`src/rtl/stepper_pkg.sv`:
```
// Shared definitions for the stepper axis: FSM state encoding and default widths.
package stepper_pkg;

  localparam int DEF_STEP_W = 32;
  localparam int DEF_PER_W  = 32;

  typedef enum logic [1:0] {
    S_IDLE = 2'd0,
    S_HI   = 2'd1,
    S_LO   = 2'd2,
    S_HOLD = 2'd3
  } state_t;

endpackage

```
`src/rtl/stepper_ramp.sv`:
```
// Speed ramp for the stepper axis: owns the current half-period, the count of
// accelerating steps and the phase timer that strobes phase_end.
module stepper_ramp
  import stepper_pkg::*;
#(
  parameter int STEP_W = DEF_STEP_W,
  parameter int PER_W  = DEF_PER_W
) (
  input  logic              clk,
  input  logic              rst,
  input  logic              load,
  input  logic              run,
  input  logic              advance,
  input  logic              step_done,
  input  logic              decel,
  input  logic [PER_W-1:0]  per_start,
  input  logic [PER_W-1:0]  per_cruise,
  input  logic [PER_W-1:0]  accel,
  output logic [STEP_W-1:0] ramp_cnt,
  output logic              phase_end
);

  logic [PER_W-1:0] cur_per;
  logic [PER_W-1:0] top_per;
  logic [PER_W-1:0] cruise_per;
  logic [PER_W-1:0] acc_per;
  logic [PER_W-1:0] cnt;
  logic [PER_W-1:0] eff_per;
  logic [PER_W-1:0] per_dn;
  logic [PER_W-1:0] per_up;

  // Faster: subtract without wrapping below zero, never below cruise.
  function automatic logic [PER_W-1:0] ramp_down(input logic [PER_W-1:0] cur,
                                                 input logic [PER_W-1:0] dec,
                                                 input logic [PER_W-1:0] floor);
    if (cur > dec && (cur - dec) > floor) return cur - dec;
    return floor;
  endfunction

  // Slower: add with one guard bit, never above the start half-period.
  function automatic logic [PER_W-1:0] ramp_up(input logic [PER_W-1:0] cur,
                                               input logic [PER_W-1:0] inc,
                                               input logic [PER_W-1:0] ceil);
    logic [PER_W:0] sum;
    sum = {1'b0, cur} + {1'b0, inc};
    if (sum > {1'b0, ceil}) return ceil;
    return sum[PER_W-1:0];
  endfunction

  assign eff_per   = (cur_per == '0) ? PER_W'(1) : cur_per;
  assign phase_end = (cnt >= eff_per);
  assign per_dn    = ramp_down(cur_per, acc_per, cruise_per);
  assign per_up    = ramp_up(cur_per, acc_per, top_per);

  always_ff @(posedge clk) begin
    if (rst) begin
      cur_per    <= '0;
      top_per    <= '0;
      cruise_per <= '0;
      acc_per    <= '0;
      ramp_cnt   <= '0;
      cnt        <= '0;
    end else if (load) begin
      top_per    <= (per_start > per_cruise) ? per_start : per_cruise;
      cur_per    <= (per_start > per_cruise) ? per_start : per_cruise;
      cruise_per <= per_cruise;
      acc_per    <= accel;
      ramp_cnt   <= '0;
      cnt        <= PER_W'(1);
    end else begin
      if (advance) cnt <= PER_W'(1);
      else if (run) cnt <= cnt + PER_W'(1);
      if (step_done) begin
        if (decel) begin
          cur_per <= per_up;
        end else begin
          cur_per <= per_dn;
          if (per_dn < cur_per) ramp_cnt <= ramp_cnt + STEP_W'(1);
        end
      end
    end
  end

endmodule

```
`src/rtl/stepper_axis.sv`:
```
// Single-axis step/dir generator with trapezoidal ramp, endstops, homing and abort.
module stepper_axis
  import stepper_pkg::*;
#(
  parameter int STEP_W = DEF_STEP_W,
  parameter int PER_W  = DEF_PER_W
) (
  input  logic                     clk,
  input  logic                     rst,
  input  logic                     start,
  input  logic                     home_mode,
  input  logic [STEP_W-1:0]        step_cmd,
  input  logic [PER_W-1:0]         per_cruise,
  input  logic [PER_W-1:0]         per_start,
  input  logic [PER_W-1:0]         accel,
  input  logic                     lim_min,
  input  logic                     lim_max,
  output logic                     step,
  output logic                     dir,
  output logic                     busy,
  output logic                     done,
  output logic                     limit_hit,
  output logic signed [STEP_W-1:0] remaining,
  output logic signed [STEP_W-1:0] pos
);

  localparam logic signed [STEP_W-1:0] ONE = STEP_W'(1);

  state_t                   state;
  logic                     home;
  logic                     blocked;
  logic                     blocked_cmd;
  logic                     accept;
  logic                     in_move;
  logic                     phase_end;
  logic                     step_done;
  logic                     decel;
  logic signed [STEP_W-1:0] pos_next;
  logic signed [STEP_W-1:0] rem_next;
  logic [STEP_W-1:0]        rem_mag;
  logic [STEP_W-1:0]        ramp_cnt;

  assign blocked     = (lim_min & dir) | (lim_max & ~dir);
  assign blocked_cmd = (lim_min & step_cmd[STEP_W-1]) | (lim_max & ~step_cmd[STEP_W-1]);
  assign accept      = (state == S_IDLE) & start & ~blocked_cmd &
                       ((step_cmd != '0) | home_mode);
  assign in_move     = (state == S_HI) | (state == S_LO);
  assign step_done   = (state == S_LO) & start & ~blocked & phase_end;

  assign pos_next = dir ? (pos - ONE) : (pos + ONE);
  assign rem_next = home ? remaining : (dir ? (remaining + ONE) : (remaining - ONE));
  assign rem_mag  = rem_next[STEP_W-1] ? -rem_next : rem_next;
  // Decelerate once the steps left fit inside the distance spent accelerating.
  assign decel    = ~home & (rem_mag <= ramp_cnt);

  stepper_ramp #(
    .STEP_W (STEP_W),
    .PER_W  (PER_W)
  ) u_ramp (
    .clk        (clk),
    .rst        (rst),
    .load       (accept),
    .run        (in_move),
    .advance    (in_move & phase_end),
    .step_done  (step_done),
    .decel      (decel),
    .per_start  (per_start),
    .per_cruise (per_cruise),
    .accel      (accel),
    .ramp_cnt   (ramp_cnt),
    .phase_end  (phase_end)
  );

  always_ff @(posedge clk) begin
    if (rst) begin
      state     <= S_IDLE;
      step      <= 1'b0;
      dir       <= 1'b0;
      busy      <= 1'b0;
      done      <= 1'b0;
      limit_hit <= 1'b0;
      remaining <= '0;
      pos       <= '0;
      home      <= 1'b0;
    end else begin
      done <= 1'b0;
      case (state)
        S_IDLE: begin
          if (accept) begin
            state     <= S_HI;
            step      <= 1'b1;
            busy      <= 1'b1;
            dir       <= step_cmd[STEP_W-1];
            home      <= home_mode;
            remaining <= step_cmd;
            limit_hit <= 1'b0;
          end
        end
        S_HI: begin
          if (!start) begin
            state <= S_IDLE;
            step  <= 1'b0;
            busy  <= 1'b0;
          end else if (blocked) begin
            // The pulse already out is counted as a completed step.
            state     <= S_HOLD;
            step      <= 1'b0;
            busy      <= 1'b0;
            done      <= 1'b1;
            limit_hit <= 1'b1;
            remaining <= rem_next;
            pos       <= home ? '0 : pos_next;
          end else if (phase_end) begin
            state <= S_LO;
            step  <= 1'b0;
          end
        end
        S_LO: begin
          if (!start) begin
            state <= S_IDLE;
            busy  <= 1'b0;
          end else if (blocked) begin
            state     <= S_HOLD;
            busy      <= 1'b0;
            done      <= 1'b1;
            limit_hit <= 1'b1;
            if (home) pos <= '0;
          end else if (phase_end) begin
            pos       <= pos_next;
            remaining <= rem_next;
            if (!home && rem_next == '0) begin
              state <= S_HOLD;
              busy  <= 1'b0;
              done  <= 1'b1;
            end else begin
              state <= S_HI;
              step  <= 1'b1;
            end
          end
        end
        S_HOLD: begin
          if (!start) state <= S_IDLE;
        end
        default: state <= S_IDLE;
      endcase
    end
  end

endmodule

```
`config.mk`:
```
export PLATFORM = asap7
export DESIGN_NAME = stepper_axis
export DESIGN_NICKNAME = d
export VERILOG_FILES = /design/src/rtl/stepper_pkg.sv /design/src/rtl/stepper_ramp.sv /design/src/rtl/stepper_axis.sv
export SDC_FILE = /design/constraint.sdc
export NUM_CORES = 1
export LEC_CHECK = 0
export BUFFER_PORTS_ARGS = -buffer_cell BUFx2_ASAP7_75t_R
export CAP_MARGIN = 20
export CORE_UTILIZATION = 54
export CORNER = TC
export CTS_CLUSTER_DIAMETER = 30
export DETAILED_ROUTE_END_ITERATION = 6
export PLACE_DENSITY = 0.74
export SLEW_MARGIN = 20
export SYNTH_ARGS = -nofsm -noshare
export SYNTH_HDL_FRONTEND = slang
export SYNTH_SLANG_ARGS = --single-unit
```
`constraint.sdc`:
```
# times in ps, capacitances in fF
create_clock -name clk -period 1590 [get_ports clk]
set_input_delay 318 -clock clk [delete_from_list [all_inputs] [get_ports clk]]
set_output_delay 318 -clock clk [all_outputs]
set_load 1 [all_outputs]
```
---- Yosys cells after proc, flatten, opt, wreduce, memory -nomap -nowiden ----
Index checks and enable logic that the tools add are counted.
cells by class
  add/subtract/negate cells ............... 9
  multipliers ............................. 0
  divide/modulo/power cells ............... 0
  order comparisons ....................... 7
  eq/ne operators ......................... 19
  shift operators ......................... 0
  muxes and demuxes ....................... 70
  bitwise gates (word level) .............. 22
  reduce and logical (&&, ||, !) cells .... 23
operators with widths
  operator                                                              count
  32-bit 2-to-1 mux                                                     26
  32-bit greater-than comparator                                        3
  32-bit one-hot mux with 3 select lines                                1
  32-bit by 1-bit adder with 32-bit output, second input constant       2
  32-bit by 2-bit adder with 32-bit output, second input constant       2
  32-bit zero test                                                      2
  32-bit one-hot mux with 2 select lines                                1
  32-bit by 2-bit subtractor with 32-bit output, second input constant  2
  32-bit by 32-bit adder with 33-bit output                             1
  33-bit by 32-bit greater-than comparator with 1-bit output            1
  32-bit >= comparator                                                  1
  32-bit less-or-equal comparator                                       1
  32-bit less-than comparator                                           1
  32-bit negator                                                        1
  32-bit nonzero test                                                   1
  32-bit subtractor                                                     1
  1-bit 2-to-1 mux                                                      28
  2-bit 2-to-1 mux                                                      9
  2-bit inequality test, second input constant                          8
  7-bit AND reduction                                                   2
  1-bit AND                                                             12
  3-bit inequality test, second input constant                          3
  4-bit inequality test, second input constant                          2
  2-bit one-hot mux with 4 select lines                                 1
  20 further kinds                                                      38
storage, ports and cells
  register bits after elaboration ......... 264
  latch bits .............................. 0
  RAM bits ................................ 0
  memory bits (read-only) ................. 0
  memories kept ........................... 0

---- Longest topological paths before layout ----
Gate-level depths: netlist of run 1.
  depth in word-level cells ............... 10
  mapped depth ............................ 30
  mapped depth without buffers ............ 23

---- Cells and area by module ----
From an unflattened synthesis of run 1, not the netlist that was laid out.
unflattened totals
  cells, all modules ...................... 3765
  area total of the unflattened synthesis .. 436.613 µm²
modules (own cells, without submodules)
  module        instances  cells each  area each (µm²)  seq. area each (µm²)
  stepper_ramp  1          2304        273.754          55.987
  stepper_axis  1          1461        162.859          20.995

---- Worst setup path after synthesis of run 1 ----
Ideal clock, no wire load.
  path type ............................... register to register
  start ................................... register dir
  end ..................................... register u_ramp.cur_per[18]
  setup time .............................. 20.1 ps
  data arrival time ....................... 1082.6 ps
  setup slack ............................. 487.3 ps
  cell stages (with the launch flop) ...... 30
  path buffers ............................ 10
  period minus slack after synthesis ...... 1102.7 ps
  path through ............................ DFFHQNx1 -> BUFx2 -> INVx1 -> BUFx2 -> BUFx2 -> BUFx2 -> BUFx2 -> BUFx2 -> FAx1 -> INVx1 -> AND5x1 -> OA21x2 -> XNOR2x2 -> OR5x1 -> BUFx3 -> OR3x1 -> OR5x1 -> BUFx2 -> OR5x1 -> OA31x2 -> AO21x1 -> OA211x2 -> OA22x2 -> OA211x2 -> OR4x1 -> AO21x2 -> NAND2x1 -> BUFx3 -> BUFx3 -> OA211x2
on the way
  longest elaborated chain between the ends .. 9
  elaborated cells on any way between the ends .. 17
  those cells by class .................... 1 x add/sub; 1 x order compare; 6 x mux; 8 x bitwise; 1 x reduce/logical
RTL lines
  what                             line                source
  from (decl)                      stepper_axis.sv:19  output logic dir,
  from (signal assigned)           stepper_axis.sv:93  dir <= step_cmd[STEP_W-1];
  32-bit 2-to-1 mux (2 in series)  stepper_axis.sv:51  assign rem_next = home ? remaining : (dir ? (remaining + ONE) : (remaining - ONE));
  32-bit negator                   stepper_axis.sv:52  assign rem_mag = rem_next[STEP_W-1] ? -rem_next : rem_next;
  32-bit 2-to-1 mux                stepper_axis.sv:52
  32-bit less-or-equal comparator  stepper_axis.sv:54  assign decel = ~home & (rem_mag <= ramp_cnt);
  1-bit AND                        stepper_axis.sv:54
  32-bit 2-to-1 mux                stepper_ramp.sv:74  if (decel) begin
  32-bit 2-to-1 mux                stepper_ramp.sv:73  if (step_done) begin
  32-bit 2-to-1 mux                stepper_ramp.sv:63  end else if (load) begin
  to (signal assigned)             stepper_ramp.sv:65  cur_per <= (per_start > per_cruise) ? per_start : per_cruise;
  to (signal assigned)             stepper_ramp.sv:75  cur_per <= per_up;
  to (signal assigned)             stepper_ramp.sv:77  cur_per <= per_dn;
  to (decl)                        stepper_ramp.sv:23  logic [PER_W-1:0] cur_per;
Parallel ways exist; a longest one is shown, timed or not. The select of a mux whose other input is x is not followed.
A chain may end at the register's enable or synchronous reset.

---- Worst setup path in the final report of run 1 ----
  start ................................... register dir
  end ..................................... register u_ramp.cur_per[19]
Same word-level chain as after synthesis.

==> metrics.md, run 1 <==
| Metric | Value |
|---|---|
| Status | finished, final reports clean |
| Final Net Count | 3,985 |
| Min Tclk post-route | 1124 ps |
| Setup crit end kind | register |
| Syn avg cell area | 0.115 sq um |
| Worst R2R Setup Slack | 466 ps |
| Leak | 0.403 uW |
| Worst skew pair latency | 93 ps |
| DR iter-0 viols | 1,209 |
| Ports | 203 |
| First-pass GRT wire length | 18.1 mm |
| Top-count cell post-synth | NAND2x1 |
| Clock Skews | 9.97 ps |
| Setup crit end | u_ramp.cur_per[19] |
| CTS tree | built |
| Post-synthesis cell count | 3,890 |
| Pins Over Slew Limit | 0 |
| Crit path kind | reg2reg |
| Final weighted congestion in routability-driven placement | 0.637 |
| P per Cell Area | 5270 nW/um^2 |
| Slew headroom | 23.3% |
| Synth warn | 1 |
| Antenna viol nets, final | 0 |
| Worst r2r dst | u_ramp.cur_per[19] |
| Setup bufs post-CTS | 0 |
| DR vias | 37.9k |
| Crit Reg-Reg Startpoint | dir |
| Final hold viol count | 0 |
| Total routed wirelength | 12.2 mm |
| CP arrival | 1199 ps |
| Clk buf depth | 3 |
| Worst Setup Slack, final | 466 ps |
| Max_cap viols | 0 |
| Placement row count | 106 |
| Die width | 30.8 microns |
| Synthesis-to-finish area growth | 2.28% |
| RSZ-0062 raised after global routing | false |
| Starting Density | 54.5% |
| Number of diodes | 0 |
| CTS buffer count | 18 |
| CTS Sinks | 264 |
| Setup TNS | 0 ps |
| Worst hold margin | 58.9 ps |
| Fmax | 890 MHz |
| Vias in the first global route | 32.3k |
| Area contributors post-synth | DFFHQNx1 17%, XNOR2x2 7.1%, NAND2x1 6.8% |
| Drt drc | 0 |
| Via-per-instance ratio | 9.20 |
| Yosys top cell area share | 17.2% |
| Share of the yosys chip area belonging to registers | 17.2% |
| Peak supply drop | 2.06 mV |
| Detailed Routing Iterations Pass 1 | 5 |
| Synth Flop Type | DFFHQNx1 |
| Startpoint types | register |
| Gr ovfl total | 0 |
| Resized cells post-CTS | 0 |
| Period utilization | 70.7% |
| Synth async-reset ratio | 0% |
| Largest net degree at the start of global routing | 132 |
| Die area | 948 sq um |
| Syn_nets | 4,029 |
| Place WS | 518 ps |
| DPL Wire Length | 9.10 mm |
| Register-to-Register Path Depth | 20 |
| Root Buffer | BUFx8 |
| CTS Hold Bufs | 0 |
| Post-Syn Area | 448 sq um |
| Fraction of layout cells with a size suffix above 1 | 36.4% |
| Gr usage total | 14.6% |
| Worst slew pin tran | 245 ps |
| Hold/Removal Path Class | reg2reg |
| Worst-path clk slew | 18 ps |
| Commonest cells in the netlist | 348 x NAND2x1, 306 x INVx1, 275 x AO21x1, 264 x DFFHQNx1, 236 x BUFx2 |
| Buffers on Ports | 202 |
| Yosys top cell by area | DFFHQNx1 |
| Cell variety after synth | 54 |
| Worst EP required | 1665 ps |
| Core footprint | 822 sq um |
| Final setup viols | 0 |
| H-tree depth | 1 |
| Crit path max fanout | 131 |
| Per-cell routed wire length | 2.95 microns |
| Die extent in y | 30.8 microns |
| Critical Path Source | dir |
| #FFs+latches synth | 264 |
-- stage by stage --
stage | cells | instance area [sq um] | utilization, % | power, uW
6_report | 4123 | 458 | 55.7 | 2410
5_1_grt | 4123 | 458 | 55.7 | 2480
4_1_cts | 4121 | 457 | 55.6 | 2380
3_5_place_dp | 4090 | 450 | 54.7 | 2210
3_3_place_gp | 4090 | 450 | 54.7 | 2210
2_1_floorplan | 3890 | 448 | - | 2030
-- cell usage in the layout, fill, tap and decap left out, types with 10 or more instances in the layout --
master and instances:
NAND2x1 348, INVx1 304, AO21x1 275, DFFHQNx1 263, OA211x2 208, BUFx2 204, AND2x2 201, XNOR2x2 199
OR3x1 197, OA21x2 183, AND3x1 183, NOR2x1 131, OR2x2 130, AND4x1 119, MAJx2 86, AOI21x1 83
OR4x1 75, OAI21x1 69, AO221x1 62, XOR2x2 59, AO22x1 55, OR5x1 53, AOI211x1 49, AO32x1 45
AND5x1 43, NOR3x1 24, AOI22x1 20, AO211x2 17, NAND3x1 17, BUFx16f 16, OA31x2 15, AOI221x1 14
BUFx3 13, OAI22x1 10, XNOR2x1 10
-- registers in the layout (all words and copies together) (netlist names), 2 cells and up --
| name | count |
|---|---|
| u_ramp.cnt | 32 |
| remaining | 32 |
| u_ramp.ramp_cnt | 32 |
| u_ramp.acc_per | 32 |
| u_ramp.cruise_per | 32 |
| pos | 32 |
| u_ramp.top_per | 32 |
| state | 2 |
| u_ramp.cur_per | 32 |
-- area by class of cell --
class / count / area (sq um)
timing repair buffer: 220 / 17.3
inverter: 311 / 13.7
fill: 4524 / 364
multi-input combinational: 3031 / 335
tap: 266 / 7.76
clock buffer: 25 / 6.63
clock inverter: 6 / 0.875
sequential: 264 / 77.0
-- logic make-up (layout without fill, tap and decap cells) --
family / Yosys count / after routing / share of synthesized area [%]
flip-flops: 264 / 264 / 17.2
buffers and inverters: 595 / 562 / 8.06
XOR/XNOR: 268 / 268 / 9.63
AO/OA/AOI/OAI: 1142 / 1142 / 30.4
adder cells (fa/ha/maj): 91 / 91 / 2.75
AND/OR/NAND/NOR: 1530 / 1530 / 32.0
-- critical path, stage by stage (launching register included) --
cell	delay, ps
DFFHQNx3	67
BUFx6f	75
NOR3x1	67
AO32x1	55
AND3x1	24
AO211x2	38
AOI22x1	40
AOI21x1	58
AND2x2	69
OA211x2	68
OR4x1	45
OA221x2	44
AND2x2	20
AND5x1	23
OA211x2	39
OR4x1	43
AO21x2	53
NAND2x1	120
NOR2x1	38
AO21x1	31
NOR2x1	12
-- worst min path at each step --
stage          from  endpoint  slack [ps]  cells past startpoint
5_1_grt        busy      busy          64                      1
3_3_place_gp   busy      busy          58                      1
2_1_floorplan  busy      busy          56                      1
6_report       busy      busy          59                      1
3_5_place_dp   busy      busy          59                      1
4_1_cts        busy      busy          60                      1
-- report_power, final --
| part | switching [uW] | internal (uW) |
|---|---|---|
| Clock | 81.4 | 89.8 |
| Combinational | 1010 | 914 |
| Sequential | 69.4 | 245 |
-- metal layers --
layer	part of all wire, %	global-route usage, %	vias to the layer above	routed length (microns)
M2	35	34.8	20630	4320
M6	0.041	0	0	5
M1	-	-	13993	-
M5	2.6	2.45	4	312
M4	15	4.87	296	1780
M7	0	0	-	0
M3	47	28.9	2991	5760
Power figures use the tool's default switching activity.
==> run 2, diff against run 1 <==
==> constraint.sdc (replaced) <==
# times in ps, capacitances in fF
create_clock -name clk -period 1085 [get_ports clk]
set_input_delay 217 -clock clk [delete_from_list [all_inputs] [get_ports clk]]
set_output_delay 217 -clock clk [all_outputs]
set_load 1 [all_outputs]
==> run 2 against run 1 <==
- maximum frequency increased by 7.5%
- total power grew 47%
- global-route usage is 0.16 points higher
- clock skew increased by 0.86 ps
- sequential power rose by 45%
- critical path depth rose by 2
- clock-buffer cell count unchanged
- clock power grew 41%
==> metrics.md, run 2 (synthesis results as in run 1) <==
| Metric | Value |
|---|---|
| Status | finished, final reports clean |
| Switch Pwr | 1720 uW |
| Placement row count | 106 |
| Worst EP required | 1162 ps |
| Crit path max fanout | 131 |
| Power Total | 3560 uW |
| CTS Hold Bufs | 0 |
| Period utilization | 96.4% |
| Sw frac | 48.3% |
| Total routed wirelength | 12.3 mm |
| Sequential power share | 12.8% |
| P per Cell Area | 7730 nW/um^2 |
| Worst R2R Setup Slack | 39 ps |
| Worst hold margin | 58.3 ps |
| Worst-path clk slew | 18 ps |
| Antenna viol nets, final | 0 |
| Vias in the first global route | 32.1k |
| Number of diodes | 0 |
| Synthesis-to-finish area growth | 2.68% |
| Buffers on Ports | 202 |
| Final setup viols | 0 |
| Gr ovfl total | 0 |
| Hold endpoint | busy |
| Setup bufs post-CTS | 0 |
| Die extent in y | 30.8 microns |
| Clock Skews | 10.8 ps |
| Worst Setup Slack, final | 39.2 ps |
| Setup crit end kind | register |
| CP arrival | 1123 ps |
| Crit path kind | reg2reg |
| Hold/Removal Path Class | reg2reg |
| Worst r2r dst | u_ramp.cur_per[19] |
| Starting Density | 54.5% |
| Drt drc | 0 |
| Core footprint | 822 sq um |
| Place WS | 76.4 ps |
| Via-per-instance ratio | 9.25 |
| RSZ-0062 raised after global routing | false |
| Largest net degree at the start of global routing | 132 |
| Clk network pwr share | 6.8% |
| Most common cell after layout, fill and taps aside | NAND2x1 |
| Final weighted congestion in routability-driven placement | 0.635 |
| Register-to-Register Path Depth | 22 |
| Gr usage total | 14.8% |
| Most frequent cells in the layout | 348 x NAND2x1, 304 x INVx1, 275 x AO21x1 |
| Setup TNS | 0 ps |
| Detailed Routing Iterations Pass 1 | 5 |
| Final hold viol count | 0 |
| Peak supply drop | 3.40 mV |
| Ports | 203 |
| WHS Path Cells | 1 |
| DR vias | 38.4k |
| Leak | 0.406 uW |
| H-tree depth | 1 |
| Pint | 1840 uW |
| Worst skew pair latency | 96 ps |
| HP Start | busy |
| Max_cap viols | 0 |
| CTS buffer count | 18 |
| Fin cells | 4,147 |
| Fmax | 956 MHz |
| Die width | 30.8 microns |
| DPL Wire Length | 9.27 mm |
| Clk buf depth | 3 |
| Die area | 948 sq um |
| Resized cells post-CTS | 0 |
| Min Tclk post-route | 1046 ps |
| CTS tree | built |
| DR iter-0 viols | 1,099 |
| Fill count | 4,577 |
| Pins Over Slew Limit | 0 |
| Crit Reg-Reg Startpoint | dir |
| First-pass GRT wire length | 18.2 mm |
| Startpoint types | register |
| Worst slew pin tran | 251 ps |
| Post-Place Cells | 4,115 |
| Fraction of layout cells with a size suffix above 1 | 36.8% |
| Final Net Count | 4,009 |
| CTS Sinks | 264 |
| Slew headroom | 21.7% |
| Per-cell routed wire length | 2.97 microns |
| Root Buffer | BUFx8 |
| Comb power frac | 80.5% |
## run 2: critical path, cell delays in order, from the launching register on
cell,delay [ps]
DFFHQNx3,67
BUFx10,53
NOR3x1,61
AO32x1,54
AND4x1,24
AO211x2,36
AOI22x1,46
AOI21x1,63
AND2x2,62
BUFx3,43
AND4x1,23
OR4x1,37
OR4x1,42
AND2x2,23
AND5x1,23
OA211x2,39
OR4x1,44
AO21x2,53
NAND2x1,68
BUFx6f,42
NOR2x1,19
AO21x1,26
NOR2x1,12
## run 2: cell type report
| type | instances | area, sq um | share of cell area [%] |
|---|---|---|---|
| flip-flops and latches | 264 | 77.0 | 16.8 |
| inverters | 311 | 13.7 | 2.99 |
| multi-input cells | 3031 | 335 | 72.8 |
| clock buffers | 25 | 6.24 | 1.36 |
| repair buffers | 244 | 19.2 | 4.19 |
| well taps | 266 | 7.76 | 1.69 |
| clock inverters | 6 | 1.06 | 0.232 |
## run 2: worst max path at each step
stage | startpoint | to
floorplan | dir | u_ramp.cur_per[18]
global route | u_ramp.cur_per[1] | u_ramp.ramp_cnt[30]
detailed placement | u_ramp.cur_per[1] | u_ramp.ramp_cnt[30]
finish | dir | u_ramp.cur_per[19]
CTS | remaining[0] | u_ramp.cur_per[19]
global placement | u_ramp.cur_per[1] | u_ramp.ramp_cnt[30]
## run 2: power by group through the flow
stage	logic, uW	registers [uW]	clock network, uW
floorplan	2570	400	0
global placement	2800	461	0
detailed placement	2800	462	0
CTS	2810	452	242
global route	2940	457	251
finish	2860	454	241
## run 2: metrics by stage
stage	util [%]	cell area [sq um]
6_report	55.9	460
5_1_grt	55.9	460
4_1_cts	55.9	459
3_5_place_dp	55.0	452
3_3_place_gp	55.0	452
2_1_floorplan	-	448
## run 2: per-layer routing
metal,track usage [%],vias to the layer above,wire length [microns]
M1,-,14038,-
M2,36.8,20750,4450
M3,29.1,3300,5770
M4,3.89,276,1850
M5,2.03,2,261
M6,0,0,0
M7,0,-,0
==> run 3, diff against run 2 <==
--- a/config.mk
+++ b/config.mk
@@ -5,13 +5,14 @@
 export SDC_FILE = /design/constraint.sdc
 export NUM_CORES = 1
 export LEC_CHECK = 0
-export BUFFER_PORTS_ARGS = -buffer_cell BUFx2_ASAP7_75t_R
+export BUFFER_PORTS_ARGS = -buffer_cell BUFx4_ASAP7_75t_R
 export CAP_MARGIN = 20
+export CORE_MARGIN = 3
 export CORE_UTILIZATION = 54
 export CORNER = TC
 export CTS_CLUSTER_DIAMETER = 30
 export DETAILED_ROUTE_END_ITERATION = 6
-export PLACE_DENSITY = 0.74
+export PLACE_DENSITY = 0.76
 export SLEW_MARGIN = 20
 export SYNTH_ARGS = -nofsm -noshare
 export SYNTH_HDL_FRONTEND = slang
==> run 3 against run 2 <==
- cell area grew 1.4%
- maximum frequency grew 2.2%
- global-route usage shrank 3.0 points
- total power grew 0.92%
- via count shrank 0.37%
- worst hold slack gained 0.063 ps
- clock power grew 6%
- register-to-register slack gained 22 ps
- final cell count grew 0.12%
- non-clock buffer count grew 5
- largest power group unchanged
==> metrics.md, run 3 (synthesis results as in run 1) <==
| Metric | Value |
|---|---|
| Setup TNS | 0 ps |
| Leak | 0.420 uW |
| Synthesis-to-finish area growth | 4.11% |
| Final setup viols | 0 |
| Setup bufs post-CTS | 0 |
| Crit path kind | reg2reg |
| Most used routing layer | M2 |
| Total routed wirelength | 12.7 mm |
| Worst-path clk slew | 15 ps |
| Number of diodes | 0 |
| Clk buf depth | 3 |
| Period utilization | 94.3% |
| CTS Hold Bufs | 0 |
| Final weighted congestion in routability-driven placement | 0.645 |
| Worst skew pair latency | 95 ps |
| DR vias | 38.2k |
| Final Net Count | 4,015 |
| Buffers on Ports | 202 |
| Peak supply drop | 3.14 mV |
| Status | finished, final reports clean |
| Resized cells post-CTS | 0 |
| Crit-path most repeated cell | AND4x1 |
| Fraction of layout cells with a size suffix above 1 | 36.9% |
| RSZ-0062 raised after global routing | false |
| First-pass GRT wire length | 18.6 mm |
| Ports | 203 |
| WHS Path Cells | 1 |
| Drt drc | 0 |
| P per Cell Area | 7700 nW/um^2 |
| Setup crit end kind | register |
| Starting Density | 55.0% |
| Via-per-instance ratio | 9.21 |
| GR Util M2 | 27.4% |
| Worst r2r dst | u_ramp.ramp_cnt[18] |
| Fmax | 977 MHz |
| Antenna viol nets, final | 0 |
| M3 Usage GRT | 23.1% |
| Worst R2R Setup Slack | 61 ps |
| DR iter-0 viols | 1,179 |
| Global Route M4 Usage | 4.30% |
| Die extent in y | 34.8 microns |
| Die area | 1210 sq um |
| Final hold viol count | 0 |
| Most common cell after layout, fill and taps aside | NAND2x1 |
| Per-cell routed wire length | 3.06 microns |
| CTS Sinks | 264 |
| Slew headroom | 17.6% |
| Crit Reg-Reg Startpoint | dir |
| Detailed Routing Iterations Pass 1 | 5 |
| Root Buffer | BUFx8 |
| Register-to-Register Path Depth | 22 |
| Max_cap viols | 0 |
| Placement row count | 105 |
| HP Start | busy |
| Gr usage total | 11.8% |
| Largest net degree at the start of global routing | 132 |
| CTS tree | built |
| CP max stage delay | 99 ps |
| Die width | 34.8 microns |
| Pins Over Slew Limit | 0 |
| Core footprint | 814 sq um |
| Crit path max fanout | 131 |
| DPL Wire Length | 9.76 mm |
| Startpoint types | register |
| H-tree depth | 1 |
| Hold endpoint | busy |
| Worst EP required | 1160 ps |
| Worst hold margin | 58.4 ps |
| CTS buffer count | 19 |
| Hold/Removal Path Class | reg2reg |
| CP cell instances | BUFx10 > NOR3x1 > AO32x1 > AND4x1 > AO211x2 > AOI22x1 > AOI21x1 > NAND2x1 > BUFx3 > OA21x2 > OR3x1 > AND4x1 > AND4x1 > AO222x2 > AND4x1 > OR4x1 > AO21x2 > BUFx3 > AND3x1 > AND2x2 > AND5x1 > AO21x1 |
| Clock Skews | 10.8 ps |
| Min Tclk post-route | 1024 ps |
| CP arrival | 1099 ps |
| Worst slew pin tran | 264 ps |
| Vias in the first global route | 32.3k |
| Critical-path top delay cell | NAND2x1 |
| Gr ovfl total | 0 |
| Most frequent cells in the layout | 348 x NAND2x1, 304 x INVx1, 275 x AO21x1 |
run 3: metal layers:
metal  vias up  routed length [microns]  share of wire (%)
M7           -                        0                  0
M6           0                        5              0.039
M5           4                      412                3.2
M4         305                     1930                 15
M3        3073                     5900                 46
M2       20780                     4450                 35
M1       14061                        -                  -
run 3: worst max-delay path: cells and delay by family, from the launching register on:
kind	cells	cell delay (ps)
simple gates	11	445
compound gates	8	294
buf+inv	3	139
flops	1	67
run 3: power breakdown:
group          total [uW]  switching, uW  leakage (uW)  internal (uW)
Combinational        2880           1510         0.349           1380
Sequential            451           91.5        0.0586            359
Clock                 256            118        0.0116            138
run 3: layout make-up:
cell class	count	area [sq um]
Clock buffer	30	7.13
Clock inverter	4	0.729
Fill cell	4440	348
Inverter	311	13.7
Multi-Input combinational cell	3031	335
Sequential cell	264	77.0
Tap cell	263	7.67
Timing Repair Buffer	249	25.2
run 3: worst max path at each step:
stage / slack [ps] / cells past startpoint / start / endpoint
after floorplan: 6 / 29 / dir / u_ramp.cur_per[18]
after global placement: 96 / 21 / u_ramp.cur_per[13] / u_ramp.ramp_cnt[21]
after detailed placement: 88 / 21 / u_ramp.cur_per[13] / u_ramp.ramp_cnt[21]
after CTS: 81 / 21 / u_ramp.cur_per[13] / u_ramp.ramp_cnt[21]
after global routing: 49 / 24 / u_ramp.cur_per[1] / u_ramp.ramp_cnt[17]
final: 61 / 22 / dir / u_ramp.ramp_cnt[18]
run 3: stage by stage:
step	total power, uW	instances	utilization [%]	instance area, sq um	worst slack (ps)
4_1_cts	3540	4150	57.2	466	81.0
3_3_place_gp	3270	4116	56.2	458	96.2
6_report	3590	4152	57.2	466	61.4
2_1_floorplan	2970	3890	-	448	5.51
3_5_place_dp	3280	4116	56.2	458	87.6
5_1_grt	3680	4152	57.2	466	48.7
